## src/rtl/gb_sram_wr_ctrl.sv

```systemverilog
// Global-buffer SRAM write controller: packs input beats into SRAM words, fills one bank per
// pass, then marks it full and rotates to the next bank so the reader can drain it.
`timescale 1ns/1ps
module gb_sram_wr_ctrl #(
    parameter int SRAM_ADDRWIDTH = 9,
    parameter int DATA_WIDTH     = 8,
    parameter int PORT_SEP       = 1
) (
    input  logic                              clk,
    input  logic                              rst_n,
    input  logic                              start,
    input  logic                              IFSRAM_val,
    output logic                              SRAMIF_rdy,
    input  logic [DATA_WIDTH-1:0]             data_in,
    input  logic [3:0]                        SRAM_num,
    input  logic [SRAM_ADDRWIDTH:0]           wr_num,
    output logic                              write_en,
    output logic [SRAM_ADDRWIDTH-1:0]         addr_Wr,
    output logic [(DATA_WIDTH<<PORT_SEP)-1:0] data_Wr,
    output logic [3:0]                        Wr_ID,
    input  logic [3:0]                        Rd_ID,
    output logic                              SRAM_prepare,
    input  logic                              read_SRAM_done,
    output logic                              write_SRAM_done
);

    localparam int BEATS  = 1 << PORT_SEP;
    localparam int WORD_W = DATA_WIDTH << PORT_SEP;
    localparam int BEAT_W = (PORT_SEP > 0) ? PORT_SEP : 1;
    localparam int CNT_W  = SRAM_ADDRWIDTH + 1;

    typedef enum logic [1:0] {
        IDLE  = 2'b00,
        WRITE = 2'b01,
        DONE  = 2'b11
    } state_e;

    state_e                    state_q,     state_d;
    logic [BEAT_W-1:0]         beat_cnt_q,  beat_cnt_d;
    logic [CNT_W-1:0]          word_cnt_q,  word_cnt_d;
    logic [CNT_W-1:0]          wr_num_q,    wr_num_d;
    logic [WORD_W-1:0]         pack_q,      pack_d;
    logic                      write_en_q,  write_en_d;
    logic [SRAM_ADDRWIDTH-1:0] addr_q,      addr_d;
    logic [WORD_W-1:0]         data_q,      data_d;
    logic [3:0]                wr_id_q,     wr_id_d;
    logic [15:0]               bank_full_q, bank_full_d;

    logic       beat_hs;
    logic       last_beat;
    logic       last_word;
    logic [3:0] num_banks;

    assign num_banks = (SRAM_num == 4'd0) ? 4'd1 : SRAM_num;
    assign beat_hs   = IFSRAM_val && (state_q == WRITE);
    assign last_beat = (beat_cnt_q == BEAT_W'(BEATS - 1));
    assign last_word = (word_cnt_q == wr_num_q - CNT_W'(1));

    always_comb begin
        // NOTE: every next-state value defaults to its hold value first, so no path infers a latch.
        state_d     = state_q;
        beat_cnt_d  = beat_cnt_q;
        word_cnt_d  = word_cnt_q;
        wr_num_d    = wr_num_q;
        pack_d      = pack_q;
        write_en_d  = 1'b0;
        addr_d      = addr_q;
        data_d      = data_q;
        wr_id_d     = wr_id_q;
        bank_full_d = bank_full_q;

        case (state_q)
            IDLE: begin
                if (!bank_full_q[wr_id_q]) begin
                    state_d    = WRITE;
                    wr_num_d   = (wr_num == '0) ? CNT_W'(1) : wr_num;
                    word_cnt_d = '0;
                end
            end
            WRITE: begin
                if (beat_hs) begin
                    for (int k = 0; k < BEATS; k++) begin
                        if (beat_cnt_q == BEAT_W'(k)) pack_d[k*DATA_WIDTH +: DATA_WIDTH] = data_in;
                    end
                    beat_cnt_d = last_beat ? '0 : beat_cnt_q + BEAT_W'(1);
                    if (last_beat) begin
                        write_en_d = 1'b1;
                        addr_d     = word_cnt_q[SRAM_ADDRWIDTH-1:0];
                        data_d     = pack_d;
                        word_cnt_d = word_cnt_q + CNT_W'(1);
                        if (last_word) state_d = DONE;
                    end
                end
            end
            DONE: begin
                state_d    = IDLE;
                word_cnt_d = '0;
                // >= also catches a Wr_ID left beyond a since-lowered SRAM_num
                wr_id_d    = (wr_id_q >= num_banks - 4'd1) ? 4'd0 : wr_id_q + 4'd1;
            end
            default: state_d = IDLE;
        endcase

        // Clear first so a same-bank set in the DONE cycle wins
        if (read_SRAM_done)   bank_full_d[Rd_ID]   = 1'b0;
        if (state_q == DONE)  bank_full_d[wr_id_q] = 1'b1;

        if (start) begin
            state_d     = IDLE;
            beat_cnt_d  = '0;
            word_cnt_d  = '0;
            wr_num_d    = '0;
            pack_d      = '0;
            write_en_d  = 1'b0;
            addr_d      = '0;
            data_d      = '0;
            wr_id_d     = 4'd0;
            bank_full_d = '0;
        end
    end

    always_ff @(posedge clk) begin
        // NOTE: sequential state uses non-blocking assignments so every register samples pre-edge values.
        if (!rst_n) begin
            state_q     <= IDLE;
            beat_cnt_q  <= '0;
            word_cnt_q  <= '0;
            wr_num_q    <= '0;
            pack_q      <= '0;
            write_en_q  <= 1'b0;
            addr_q      <= '0;
            data_q      <= '0;
            wr_id_q     <= 4'd0;
            bank_full_q <= '0;
        end else begin
            state_q     <= state_d;
            beat_cnt_q  <= beat_cnt_d;
            word_cnt_q  <= word_cnt_d;
            wr_num_q    <= wr_num_d;
            pack_q      <= pack_d;
            write_en_q  <= write_en_d;
            addr_q      <= addr_d;
            data_q      <= data_d;
            wr_id_q     <= wr_id_d;
            bank_full_q <= bank_full_d;
        end
    end

    assign SRAMIF_rdy      = (state_q == WRITE);
    assign write_SRAM_done = (state_q == DONE);
    assign write_en        = write_en_q;
    assign addr_Wr         = addr_q;
    assign data_Wr         = data_q;
    assign Wr_ID           = wr_id_q;
    assign SRAM_prepare    = bank_full_q[Rd_ID];

endmodule

```

## config.mk

```make
export PLATFORM = asap7
export DESIGN_NAME = gb_sram_wr_ctrl
export DESIGN_NICKNAME = d
export VERILOG_FILES = /design/src/rtl/gb_sram_wr_ctrl.sv
export SDC_FILE = /design/constraint.sdc
export NUM_CORES = 1
export LEC_CHECK = 0
export ABC_AREA = 1
export BUFFER_PORTS_ARGS = -buffer_cell BUFx4_ASAP7_75t_R
export CAP_MARGIN = 40
export CELL_PAD_IN_SITES_DETAIL_PLACEMENT = 0
export CELL_PAD_IN_SITES_GLOBAL_PLACEMENT = 1
export CORE_MARGIN = 1
export CORE_UTILIZATION = 50
export CORNER = BC
export CTS_CLUSTER_SIZE = 28
export DETAILED_ROUTE_END_ITERATION = 10
export HOLD_SLACK_MARGIN = 6.0
export PLACE_DENSITY_LB_ADDON = 0.1
export SETUP_SLACK_MARGIN = 50.0
export SYNTH_ARGS = -nofsm -noshare
export SYNTH_HDL_FRONTEND = slang
export SYNTH_SLANG_ARGS = --single-unit
```

## constraint.sdc

```tcl
# times in ps, capacitances in fF
create_clock -name clk -period 510 [get_ports clk]
set_clock_uncertainty 10 [all_clocks]
set_input_delay 51 -clock clk [delete_from_list [all_inputs] [get_ports clk]]
set_output_delay 51 -clock clk [all_outputs]
set_load 3 [all_outputs]
```

==> flow_summary.yaml, run 1 <==
detailed_routing:
  first_pass_iters: 3
  first_iter_violations: 82
  drc: 0
  wirelength_um: 1288
  vias: 4656
  via_per_inst: 6.690
  ant_nets: 0
  wire_per_inst_um: 1.851
cts:
  cts_resized: 0
  cts-root-buf: "BUFx4"
  cts_max_level: 3
  postCtsSetupRepairBufs: 0
  holdBufCountCts: 0
  cts_sinks: 79
  tritoncts: "done"
  cts_buffers: 9
  clk_pin_slew_ps: 20
  clockBufferDepth: 2
  clkLatencyLatePin_ps: 49
place:
  dp_hpwl_um: 1015
  place_congestion: 0.5576
  port_buffers: 63
  pre_cts_slack_ps: 218.8
synth:
  ys_seq_elements: 79
  synthArstFlopShare: 0
  synthesis.nets: 586
  syn-instance-count: 555
  yosysSeqAreaShare: 0.3413
  synth_area_sq_um: 67.51
  ys_warn_count: 1
  ys_types: 35
  syn_avg_cell_area_sq_um: 0.1216
  synth_top_flop_cell: "DFFHQNx1"
finish:
  nNetsFinal: 638
  final-seq-area_sq_um: 23.04
  syn2layout_area_growth_pct: 12.87
  fillCellCount: 722
  drive_above_1_share: 0.2908
  final_core_util: 0.5814
  antenna_cells: 0
  multiInputGateArea_sq_um: 37.21
setup_path:
  crit_family: "simple AND/OR/NAND/NOR gates"
  critical-path-slowest-cell: "DFFHQNx1"
  r2r_cells: 8
  path_class: "flop to flop"
  crit_fanout: 16
  reg2reg_to: "wr_num_q[2]$_SDFFE_PP0P_"
  regToRegStartpoint: "Wr_ID[0]$_SDFFE_PP0P_"
  start_kind: "flop"
  crit_arrival_ps: 322
  path_cells: "NAND2x1 -> NOR2x1 -> NOR2x1 -> NAND3x1 -> NAND2x1 -> OAI21x1 -> AO21x1 -> AOI21x1"
  cp.required_ps: 538
  critPathCaptureType: "flop"
  crit_path_max_incr_delay_ps: 89
  reg2reg_slack_ps: 216
  cp_num_buf_inv: 0
timing:
  setup_viol: 0
  timing.setup.tns_ps: 0
  max_freq_mhz: 3401
  hold_viol_final: 0
  period_needed_ps: 294.0
  worstMarginPinSlew_ps: 131.9
  grt_setup_unrepaired: "no"
  post-route-period-util: 0.5766
  slew-limit-headroom: 0.5878
  setup_slack_ps: 216.0
  finalMaxSlewViolations: 0
die:
  core.rowCount: 42
  die_width_um: 13.62
  dieArea_sq_um: 185.5
  core-area_sq_um: 131.0
  ios: 64
  initial_core_util: 0.5151
  dieHeight_um: 13.62
grt:
  grt.m4_usage: 0.03105
  grtUsagem3: 0.1723
  grt_pass1_vias: 4404
  grt_usage: 0.08870
  overflow: 0
  m2_usage: 0.2065
  grt_pass1_wl_um: 2082
  grt_busiest_layer: "M2"
  grt_max_degree: 29
min_path:
  holdPathEnd: "wr_num_q[2]$_SDFFE_PP0P_"
  worstHoldStart: "wr_num[2]"
  holdPathStages: 3
  hold_class: "input port to flop"
pwr:
  leakagePower_nw: 48.57
  seqPwrFrac: 0.516
  vdd_drop_max_mv: 2.385
  p_clk_frac: 0.367
  p_switching_mw: 0.1216
  swShare: 0.2640
  power_density_nw_per_um2: 6047
  power.internal_mw: 0.3391
  p_comb_frac: 0.118
status:
  outcome: "finished clean"
job:
  cap_violations: 0
## per-stage QoR
| step | hold slack [ps] | std cells | area (sq um) | total power [mW] |
|---|---|---|---|---|
| 3_5_place_dp | 26.45 | 680 | 74.30 | 0.3013 |
| 6_report | 8.704 | 696 | 76.20 | 0.4607 |
| 3_3_place_gp | 25.78 | 679 | 74.04 | 0.3006 |
| 2_1_floorplan | 25.06 | 555 | 67.51 | 0.2877 |
| 5_1_grt | 6.527 | 696 | 76.20 | 0.4727 |
| 4_1_cts | 7.698 | 696 | 76.20 | 0.4637 |
## synthesized netlist by cell type, types with 13 or more instances
library cell	number	area share
INVx1	100	0.065
DFFHQNx1	79	0.34
NAND2x1	47	0.061
OA21x2	44	0.067
AOI21x1	43	0.074
NOR2x1	36	0.047
AO21x1	35	0.045
AND3x1	24	0.031
AO22x1	15	0.029
BUFx2	15	0.016
NAND3x1	15	0.036
OA211x2	14	0.024
OAI21x1	13	0.022
## logic make-up after synthesis
logic type	after synthesis	share of synthesized area
and+or+nand+nor	166	0.2518
xor gates and xnor gates	11	0.02613
AOI/OAI and AO/OA	169	0.2732
DFF	79	0.3413
buffers and inverters	130	0.1076
## tightest hold or removal path: cells and delay by family
family	cells	cell delay (ps)
AO/OA/AOI/OAI	1	7
buffers and inverters	2	22
## worst max-delay path by stage
stage | startpoint | to | slack [ps] | depth (start not counted)
CTS | Wr_ID[0]$_SDFFE_PP0P_ | wr_num_q[2]$_SDFFE_PP0P_ | 218 | 8
floorplan | Wr_ID[0]$_SDFFE_PP0P_ | word_cnt_q[1]$_SDFFE_PP0P_ | 288 | 9
global route | Wr_ID[0]$_SDFFE_PP0P_ | wr_num_q[4]$_SDFFE_PP0P_ | 206 | 8
detailed placement | Wr_ID[0]$_SDFFE_PP0P_ | word_cnt_q[8]$_SDFFE_PP0P_ | 219 | 9
finish | Wr_ID[0]$_SDFFE_PP0P_ | wr_num_q[2]$_SDFFE_PP0P_ | 216 | 8
global placement | rst_n | addr_Wr[6]$_SDFFE_PP0P_ | 218 | 7
## sequential cells by signal, indices dropped and copies added (netlist names)
signal	cells
write_en	1
beat_cnt_q	1
state_q	2
word_cnt_q	10
data_Wr	16
pack_q	10
wr_num_q	10
addr_Wr	9
bank_full_q	16
Wr_ID	4
## cells in the final DEF, fill, tap and decap left out, types with 2 or more instances in the layout
cell type and count:
INVx1 100, INVx2 2, XNOR2x2 2, AOI21x1 43, NAND3x1 15, BUFx4 72
AO22x1 15, OAI21x1 13, OR2x2 4, AND2x2 9, NAND2x1 47, AO21x1 35
DFFHQNx1 79, OR4x1 9, OA211x2 14, BUFx3 2, NOR2x2 7, OA21x2 44
AND3x1 24, OAI22x1 4, INVx5 2, XOR2x2 9, INVx3 3, NOR2x1 36
NOR3x1 9, INVx4 2
## routing by layer
layer	routed length [um]	vias up
M4	111	30
M5	27	0
M6	0	0
M3	606	218
M7	0	-
M2	542	2488
M1	-	1920
## cell type report
cell class | count | share of cell area
sequential | 79 | 0.3023
multi-input combinational | 346 | 0.4883
clock inverter | 5 | 0.006123
clock buffer | 11 | 0.01875
tap | 84 | 0.03215
inverter | 105 | 0.06219
timing repair buffer | 66 | 0.09013
## power groups by stage
stage | combinational (mW) | clock [mW] | sequential (mW)
CTS | 0.0544 | 0.172 | 0.238
global route | 0.0567 | 0.178 | 0.238
global placement | 0.0536 | 0 | 0.247
finish | 0.0542 | 0.169 | 0.238
detailed placement | 0.0544 | 0 | 0.247
floorplan | 0.0416 | 0 | 0.246
Note: power is estimated with default switching activity, not from simulation.
==> run 2, diff against run 1 <==
Settings changed: CORE_UTILIZATION 50 to 46.
Clock period 510 ps to 295 ps, I/O delays scaled along.
==> run 2 against run 1 <==
  * Clock power rose by 56%
  * Core utilization fell by 3.3 points
  * Critical path depth fell by 3
  * Cell count rose by 4.7%
  * Wire length rose by 4.8%
  * Critical path type is now flop to primary output
  * Largest power group unchanged
==> flow_summary.yaml, run 2 (same netlist as run 1, synthesis figures left out) <==
status:
  outcome: "finished clean"
grt:
  overflow: 0
  grt_pass1_wl_um: 2173
  grt_max_degree: 29
  grt_usage: 0.08646
  grt_pass1_vias: 4540
detailed_routing:
  ant_nets: 0
  wirelength_um: 1350
  dr.max_layer_used: "M5"
  first_pass_iters: 4
  vias: 4738
  drc: 0
  wl_m2_um: 554
  wire_per_inst_um: 1.852
  via_per_inst: 6.499
  m3_length_um: 650
  first_iter_violations: 53
  wl_m4_um: 111
setup_path:
  path_class: "flop to primary output"
  path_cells: "INVx1 -> AO22x1 -> OA21x2 -> OR4x1 -> BUFx4"
  crit_path_max_incr_delay_ps: 49
  crit_arrival_ps: 195
  critPathCaptureType: "primary output"
  cp.required_ps: 256
  critical-path-slowest-cell: "DFFHQNx1"
  cp_num_buf_inv: 2
  crit_family: "flip-flops"
  crit_fanout: 3
  start_kind: "flop"
min_path:
  hold_class: "input port to flop"
cts:
  clkLatencyLatePin_ps: 48
  cts_sinks: 79
  clockBufferDepth: 2
  cts_max_level: 3
  clk_pin_slew_ps: 20
  tritoncts: "done"
  cts-root-buf: "BUFx4"
  cts_buffers: 9
timing:
  grt_setup_unrepaired: "no"
  hold_viol_final: 0
  period_needed_ps: 234.6
  post-route-period-util: 0.7953
  hold_slack_ps: 8.583
  timing.setup.tns_ps: 0
  finalMaxSlewViolations: 0
  slew-limit-headroom: 0.7123
  worstMarginPinSlew_ps: 92.07
  max_freq_mhz: 4263
  setup_viol: 0
finish:
  layout_commonest_cell: "INVx1"
  drive_above_1_share: 0.3307
  final_core_util: 0.5485
  syn2layout_area_growth_pct: 16.24
  nNetsFinal: 668
  final_cell_mix: "INVx1 (99), DFFHQNx1 (75), BUFx4 (72)"
  fillCellCount: 783
  antenna_cells: 0
  multiInputGateArea_sq_um: 37.38
  final-seq-area_sq_um: 23.09
die:
  ios: 64
  initial_core_util: 0.4719
  core-area_sq_um: 143.1
  dieHeight_um: 14.11
  dieArea_sq_um: 199.2
  die_width_um: 14.11
  core.rowCount: 44
place:
  dp_hpwl_um: 1039
  place_congestion: 0.5383
  port_buffers: 63
job:
  cap_violations: 0
pwr:
  leakagePower_nw: 50.58
  power_density_nw_per_um2: 9876
  vdd_drop_max_mv: 3.572
  p_total_mw: 0.7750
-- run 2: cell count changes in the layout (fill, tap and decap cells not counted), moves of 2 or more --
| cell | previous run | this run |
|---|---|---|
| BUFx2 | 1 | 20 |
| BUFx3 | 2 | 10 |
| BUFx6f | 0 | 2 |
| DFFHQNx1 | 79 | 75 |
| DFFHQNx2 | 0 | 4 |
-- run 2: tightest hold or removal path, cell delays in order --
cell,delay [ps]
BUFx4,15
INVx1,5
OA21x2,13
NAND2x1,6
AND3x1,10
-- run 2: repair_timing --
action / 4_1_cts / 5_1_grt
setup endpoints to repair: 19 / 9
setup buffers: 1 / 1
hold buffers: 20 / 0
gates resized for setup: 3 / 3
pin swaps: 1 / 1
cloned: 0 / 1
endpoints found under the hold margin: 11 / 0
-- run 2: power by group --
part / internal (mW) / switching, mW
clock network: 0.113 / 0.150
logic: 0.0509 / 0.0499
registers: 0.406 / 0.00457
total: 0.570 / 0.205
-- run 2: stage by stage --
step | std cells | cell area [sq um] | setup slack [ps]
after floorplan | 555 | 67.51 | 72.97
after global placement | 691 | 74.85 | 40.35
after detailed placement | 691 | 74.85 | 37.45
after CTS | 727 | 78.16 | 51.25
after global routing | 729 | 78.47 | 53.28
final | 729 | 78.47 | 60.40
-- run 2: final cells by class --
cell class | count | share of cell area
clock buffers | 11 | 0.01616
clock inverters | 4 | 0.004459
inverters | 105 | 0.06057
multi-input cells | 347 | 0.4764
flip-flops and latches | 79 | 0.2943
well taps | 88 | 0.03270
repair buffers | 95 | 0.1154
-- run 2: final timing paths --
check                       startpoint                          to  slack (ps)  depth (start not counted)
max          bank_full_q[0]$_SDFF_PP0_                SRAM_prepare          60                          5
min reg2reg    pack_q[12]$_SDFFE_PP0P_     pack_q[12]$_SDFFE_PP0P_          26                          1
max reg2reg      Wr_ID[0]$_SDFFE_PP0P_  word_cnt_q[5]$_SDFFE_PP0P_          62                         10
min                          wr_num[0]    wr_num_q[0]$_SDFFE_PP0P_           9                          5
-- run 2: routing by layer --
metal / track usage / vias up
M7: 0 / -
M5: 0.02767 / 0
M3: 0.1732 / 218
M1: - / 1981
M2: 0.1947 / 2503
M4: 0.02509 / 36
M6: 0 / 0
